==> config.mk <==
export PLATFORM = asap7
export DESIGN_NAME = pipeio_resp
export DESIGN_NICKNAME = d
export VERILOG_FILES = /design/src/rtl/pipeio_resp_pkg.sv /design/src/rtl/pipeio_resp_io_sync_edge.sv /design/src/rtl/pipeio_resp.sv
export SDC_FILE = /design/constraint.sdc
export NUM_CORES = 1
export LEC_CHECK = 0
export BUFFER_PORTS_ARGS = -buffer_cell BUFx4_ASAP7_75t_R
export CAP_MARGIN = 20
export CORE_MARGIN = 1
export CORE_UTILIZATION = 51
export CORNER = BC
export CTS_BUF_LIST = BUFx4_ASAP7_75t_R BUFx8_ASAP7_75t_R
export DETAILED_ROUTE_END_ITERATION = 16
export PLACE_DENSITY = 0.83
export SKIP_LAST_GASP = 1
export SLEW_MARGIN = 20
export SYNTH_ARGS = -nofsm -noshare
export SYNTH_HDL_FRONTEND = slang
export SYNTH_SLANG_ARGS = --single-unit
==> constraint.sdc <==
# times in ps, capacitances in fF
create_clock -name clock -period 320 [get_ports clock]
set_input_delay 16 -clock clock [delete_from_list [all_inputs] [get_ports clock]]
set_output_delay 16 -clock clock [all_outputs]
set_load 2 [all_outputs]
==> src/rtl/pipeio_resp_pkg.sv <==
// pipeio_resp_pkg: shared I/O register map constants used by the I/O block and the MEM-stage address decode
package pipeio_resp_pkg;
  typedef enum logic [2:0] {
    REG_OUT0,
    REG_OUT1,
    REG_IN0,
    REG_IN1,
    REG_STATUS,
    REG_IRQ_EN,
    REG_TIMER,
    REG_CMP
  } io_reg_e;
  localparam int ST_IN0 = 0;
  localparam int ST_IN1 = 1;
  localparam int ST_TMR = 2;
  localparam int IRQ_W = 3;
  localparam int IO_SPAN_LSB = 5;
  function automatic logic [4:0] reg_offset(io_reg_e r);
    return {r, 2'b00};
  endfunction
endpackage

==> src/rtl/pipeio_resp_io_sync_edge.sv <==
// io_sync_edge: multi-flop synchronizer for an asynchronous word plus change detect on the synchronized value
module io_sync_edge #(
  parameter int STAGES = 2,
  parameter int W = 32
) (
  input  logic         clock,
  input  logic         resetn,
  input  logic [W-1:0] async_i,
  output logic [W-1:0] sync_o,
  output logic         chg_o
);
  logic [STAGES-1:0][W-1:0] sync_q;
  logic [W-1:0] hist_q;
  // shift chain plus one-cycle history; both reset to 0 so release produces no change
  always_ff @(posedge clock or negedge resetn)
    if (!resetn) begin
      sync_q <= '0;
      hist_q <= '0;
    end else begin
      sync_q <= {sync_q[STAGES-2:0], async_i};
      hist_q <= sync_q[STAGES-1];
    end
  assign sync_o = sync_q[STAGES-1];
  assign chg_o = sync_o != hist_q;
endmodule

==> src/rtl/pipeio_resp.sv <==
// pipeio_resp: memory-mapped I/O block with output/input ports, sticky status, timer/compare and irq
module pipeio_resp
  import pipeio_resp_pkg::*;
#(
  parameter int SYNC_STAGES = 2,
  parameter int ADDR_W = 8
) (
  input  logic              clock,
  input  logic              resetn,
  input  logic              io_we,
  input  logic              io_re,
  input  logic [ADDR_W-1:0] io_addr,
  input  logic [31:0]       io_wdata,
  output logic [31:0]       io_rdata,
  input  logic [31:0]       in_port0,
  input  logic [31:0]       in_port1,
  output logic [31:0]       out_port0,
  output logic [31:0]       out_port1,
  output logic              irq
);
  logic [31:0] out0_q, out0_d, out1_q, out1_d, timer_q, timer_d, cmp_q, cmp_d;
  logic [31:0] rdata_q, rdata_d, rd_val, in0_s, in1_s;
  logic [IRQ_W-1:0] status_q, status_d, irq_en_q, irq_en_d, st_set, st_clr;
  logic run_q, chg0, chg1, hit, wr, unused_ok;
  io_reg_e idx;

  io_sync_edge #(.STAGES(SYNC_STAGES), .W(32)) u_sync0 (
    .clock(clock), .resetn(resetn), .async_i(in_port0), .sync_o(in0_s), .chg_o(chg0)
  );
  io_sync_edge #(.STAGES(SYNC_STAGES), .W(32)) u_sync1 (
    .clock(clock), .resetn(resetn), .async_i(in_port1), .sync_o(in1_s), .chg_o(chg1)
  );

  assign hit = io_addr[ADDR_W-1:IO_SPAN_LSB] == '0;
  assign idx = io_reg_e'(io_addr[4:2]);
  assign wr = io_we && hit;
  assign unused_ok = ^io_addr[1:0];

  // read mux over pre-write register contents; unmapped space reads 0
  always_comb begin
    rd_val = '0;
    if (hit)
      case (idx)
        REG_OUT0:   rd_val = out0_q;
        REG_OUT1:   rd_val = out1_q;
        REG_IN0:    rd_val = in0_s;
        REG_IN1:    rd_val = in1_s;
        REG_STATUS: rd_val = 32'(status_q);
        REG_IRQ_EN: rd_val = 32'(irq_en_q);
        REG_TIMER:  rd_val = timer_q;
        REG_CMP:    rd_val = cmp_q;
      endcase
  end

  // next state: writes land on their strobe edge, TIMER free-runs, STATUS set beats clear
  always_comb begin
    out0_d = wr && idx == REG_OUT0 ? io_wdata : out0_q;
    out1_d = wr && idx == REG_OUT1 ? io_wdata : out1_q;
    irq_en_d = wr && idx == REG_IRQ_EN ? io_wdata[IRQ_W-1:0] : irq_en_q;
    timer_d = wr && idx == REG_TIMER ? io_wdata : timer_q + 32'd1;
    cmp_d = wr && idx == REG_CMP ? io_wdata : cmp_q;
    st_set = '0;
    st_set[ST_IN0] = chg0;
    st_set[ST_IN1] = chg1;
    st_set[ST_TMR] = run_q && timer_q == cmp_q;
    st_clr = wr && idx == REG_STATUS ? io_wdata[IRQ_W-1:0] : '0;
    status_d = (status_q & ~st_clr) | st_set;
    rdata_d = io_re ? rd_val : rdata_q;
  end

  // state registers; run_q masks the match of the reset TIMER against the reset CMP
  always_ff @(posedge clock or negedge resetn)
    if (!resetn) begin
      out0_q   <= '0;
      out1_q   <= '0;
      irq_en_q <= '0;
      timer_q  <= '0;
      cmp_q    <= '0;
      status_q <= '0;
      rdata_q  <= '0;
      run_q    <= 1'b0;
    end else begin
      out0_q   <= out0_d;
      out1_q   <= out1_d;
      irq_en_q <= irq_en_d;
      timer_q  <= timer_d;
      cmp_q    <= cmp_d;
      status_q <= status_d;
      rdata_q  <= rdata_d;
      run_q    <= 1'b1;
    end

  assign io_rdata = rdata_q;
  assign out_port0 = out0_q;
  assign out_port1 = out1_q;
  assign irq = |(status_q & irq_en_q);
endmodule
# Word-level counts from Yosys, hierarchy flattened
# Index checks and enable logic that the tools add are counted.
# op_classes
div	0
mux	4
n_eq_ne	10
multipliers	0
addsub	1
shifts	0
bitwise	4
reduce_logical	11
n_lt_le_gt_ge	0
# op_table
op	count
$pmux W32 S8	1
$mux W32	2
$ne A32 B32 Y1	2
$add A32 B1 Y32 const B	1
$eq A32 B32 Y1	1
$eq A3 B3 Y1 const B	4
$logic_and A1 B1 Y1	8
$and A3 B3 Y3	2
$eq A3 B2 Y1 const B	2
$logic_not A3 Y1	2
$eq A3 B1 Y1 const B	1
$mux W3	1
$not A3 Y3	1
$or A3 B3 Y3	1
$reduce_or A3 Y1	1
# totals
rom_bits	0
latchBits	0
mem_bits_rw	0
reg_bits	359
output_inout_bits	97
n_memories	0
in_bits	108
wordCells	44

# Longest topological paths before layout
# depth
word_depth	7
depth_mapped	8
ltp_nobuf	5

# Hierarchy
# A second synthesis with hierarchy kept.
# unflattened
cells_unflattened	1419
hier_area_um2	232.041
# by_module_without_submodules
module	cells_each	instances	area_per_inst_um2	seq_area_each_um2
pipeio_resp	949	1	136.571	63.306
io_sync_edge	235	2	47.735	36.392

# Worst setup path after synthesis
# No wires, ideal clock.
# synth_timing
path_kind	register to register
startpoint	reg timer_q[1]
endpoint	reg timer_q[16]
required_time_ps	305.4
path_slack_ps	83.2
n_path_buf	2
path_stages_with_launch	8
t_arrival_ps	222.2
path_cell_list	DFFASRHQNx1 > OR5x1 > BUFx3 > OR4x1 > BUFx6f > OR4x1 > XOR2x2 > AO21x2
# synth_between
elab_chain_len	2
# synth_rtl
item	line	rtl
start, declared	pipeio_resp.sv:21	logic [31:0] out0_q, out0_d, out1_q, out1_d, timer_q, timer_d, cmp_q, cmp_d;
start signal, assigned	pipeio_resp.sv:86	timer_q <= timer_d;
$add A32 B1 Y32	pipeio_resp.sv:60	timer_d = wr && idx == REG_TIMER ? io_wdata : timer_q + 32'd1;
$mux W32	pipeio_resp.sv:60	
via timer_d[16]	pipeio_resp.sv:21	
# The timed path passes the listed nets, and every way through them passes these cells.
# A chain may end at the register's enable or synchronous reset.

# Worst setup path in the final report
# layout_timing
startpoint	reg timer_q[0]
endpoint	reg timer_q[30]
# Same word-level chain as after synthesis.

==> out/metrics.cfg <==
[routing]
vias = 17817
drtIter0Drc = 562
wl_m4_um = 883
wl_m3_mm = 3.30
drcViolationCount = 0
avgViaCountPerCell = 6.83
wire_per_inst_um = 2.40
wl_mm = 6.27
dr.pass1.iters = 4
wl_m2_mm = 1.81
drtAntennaViolNets = 0

[worst_setup_path]
ff2ff_path_depth = 5
rr_startpoint = timer_q[0]
setup.worst_path.class = reg -> reg
cp-startpoint = timer_q[0]
reg2reg_slack_ps = 49
r2r-end = timer_q[30]
cp-start-kind = register
worstPathRequired_ps = 379
crit_path_end_kind = register
critPathMaxFanout = 11
critPathArrivalTime_ps = 331
crit_end = timer_q[30]

[layout]
register_area_um2 = 136
layout-drive-gt1-share_pct = 43.4
area_delta_synth_final_pct = 39.3
multi_input_area_um2 = 74.4
post-route-util_pct = 72.0
n_antenna_cell = 0
fillerInstances = 1763
num-nets-final = 2532

[synthesis]
yosys_register_bits = 359
yosysWarnings = 1
synth_seq_area_share_pct = 60.3
yosys.area.top_type = DFFASRHQNx1
synth.area.top_cells = DFFASRHQNx1 60%, OA22x2 6.0%, XOR2x2 5.7%
ys.flop_type = DFFASRHQNx1
synth_top_area_share_pct = 60.3
yosysMostFrequentCell = DFFASRHQNx1
synth.distinct_cells = 33
synth_area_um2 = 226
syn_avg_cell_area_um2 = 0.171
yosys-top-cells-count = 359 x DFFASRHQNx1, 244 x INVx1, 118 x AO21x1
synthCells = 1321
synthArstFlopShare_pct = 100

[floorplan]
die_area_um2 = 531
ios = 205
die_h_um = 23.0
num_rows = 77
coreArea_um2 = 437
dieWidth_um = 23.0
start_util_pct = 51.7

[outcome]
status = finished clean

[power_and_ir_drop]
ir_worst_vdd_mv = 7.01
p_per_area_nw_per_um2 = 13700
p_leak_uw = 0.154

[placement]
gp_congestion = 0.600
port-buffer-count = 202
dp_hpwl_mm = 3.84

[timing]
slew_violations = 0
grt_setup_unrepaired = no
slew_headroom_pct = 49.1
tightest_slew_ps = 163
period_minus_slack_ps = 271
fin_setup_tns_ps = 0
setup_viol = 0
period_share_pct = 84.8
hold_violations = 0
worst_clock_skew_ps = 6.35
max_freq_mhz = 3680

[cts]
cts_tree = done
clock_sinks = 359
ctsRootBufferMaster = BUFx4
cts_buffers = 40
cts_max_path_buffers = 3
cts_htree_levels = 2
clk_pin_slew_worst_paths_ps = 12
clk_latency_ps = 77

[job]
cap_violations = 0

[grt]
grt_pass1_vias = 16020
grt_pass1_wl_mm = 8.86
overflow = 0
track_usage_pct = 13.3
grt_max_degree = 84

[min_path]
hold_path.class = in -> reg

logic make-up (layout without fill, tap and decap cells):
group           Yosys count  count (layout)  synth area share (%)
xor+xnor                 84              84                  5.97
other cells               1             360                0.0194
flops                   359             359                  60.3
simple gates            271             271                  11.0
buf+inv                 305            1079                  6.78
compound gates          301             301                  16.0
critical path, stage by stage (launching register included):
cell and delay [ps]:
DFFASRHQNx1 61, OR5x1 54, OR4x1 56, OR4x1 39
XOR2x2 27, AO21x1 14
cell type report:
cell class              instances  area share, %
flip-flops and latches        359           43.3
repair buffers                763           19.9
inverters                     244           3.40
clock inverters                12          0.278
tie cells                     360           5.01
clock buffers                  60           3.04
multi-input cells             656           23.7
well taps                     154           1.43
worst min-delay path by stage:
stage | endpoint | cells after the start | startpoint
finish | u_sync1.sync_q[11] | 6 | in_port1[11]
global route | irq_en_q[2] | 5 | io_wdata[2]
CTS | u_sync0.sync_q[27] | 3 | in_port0[27]
detailed placement | u_sync1.sync_q[24] | 1 | in_port1[24]
global placement | u_sync0.sync_q[0] | 1 | in_port0[0]
floorplan | cmp_q[0] | 0 | resetn
registers in the layout, summed over array words and instances (netlist names):
signal	cells
cmp_q	32
io_rdata	32
irq_en_q	3
out_port0	32
out_port1	32
run_q	1
status_q	3
timer_q	32
u_sync0.hist_q	32
u_sync0.sync_o	32
u_sync0.sync_q	32
u_sync1.hist_q	32
u_sync1.sync_o	32
u_sync1.sync_q	32
stage by stage:
stage | instance area [um2] | instances | worst slack [ps] | power (uW) | hold WS (ps)
after floorplan | 241 | 1680 | 83.2 | 2430 | -0.903
after global placement | 265 | 1998 | 60.9 | 2720 | 22.3
after detailed placement | 265 | 1998 | 57.5 | 2740 | 22.3
after CTS | 306 | 2488 | 54.2 | 4220 | -35.3
after global routing | 314 | 2608 | 46.0 | 4390 | -0.867
final | 314 | 2608 | 48.5 | 4300 | 3.71
metal layers:
| layer | share of wire [%] | track usage (%) | vias to the layer above |
|---|---|---|---|
| M7 | 0 | 0 | - |
| M4 | 14 | 4.11 | 240 |
| M2 | 29 | 28.7 | 9652 |
| M5 | 4.2 | 3.49 | 8 |
| M1 | - | - | 6183 |
| M6 | 0.096 | 0 | 2 |
| M3 | 53 | 28.8 | 1732 |
cell usage in the layout (no fill, tap or decap), types with 7 or more instances in the layout:
cell type / count
OR2x2: 10
NOR2x1: 97
AND3x1: 41
INVx2: 7
OR5x1: 9
BUFx8: 49
BUFx6f: 9
BUFx2: 537
AO21x1: 118
BUFx4: 214
OR4x1: 38
BUFx3: 14
TIEHIx1: 360
AO22x1: 12
DFFASRHQNx1: 359
INVx1: 244
OR3x1: 29
AND2x2: 19
OAI21x1: 12
OAI22x1: 38
NAND2x1: 21
OA22x2: 93
XOR2x2: 80
repair_timing:
item                                   in CTS  in global routing
setup buffers                               0                  0
endpoints found under the hold margin     290                 36
hold buffers                              418                120
where the power goes:
group          internal (uW)  leakage [uW]  switching [uW]  total, uW
sequential              1600        0.0425             226       1830
combinational            646         0.103             433       1080
clock                    773       0.00873             618       1390
(Power assumes the default switching activity.)
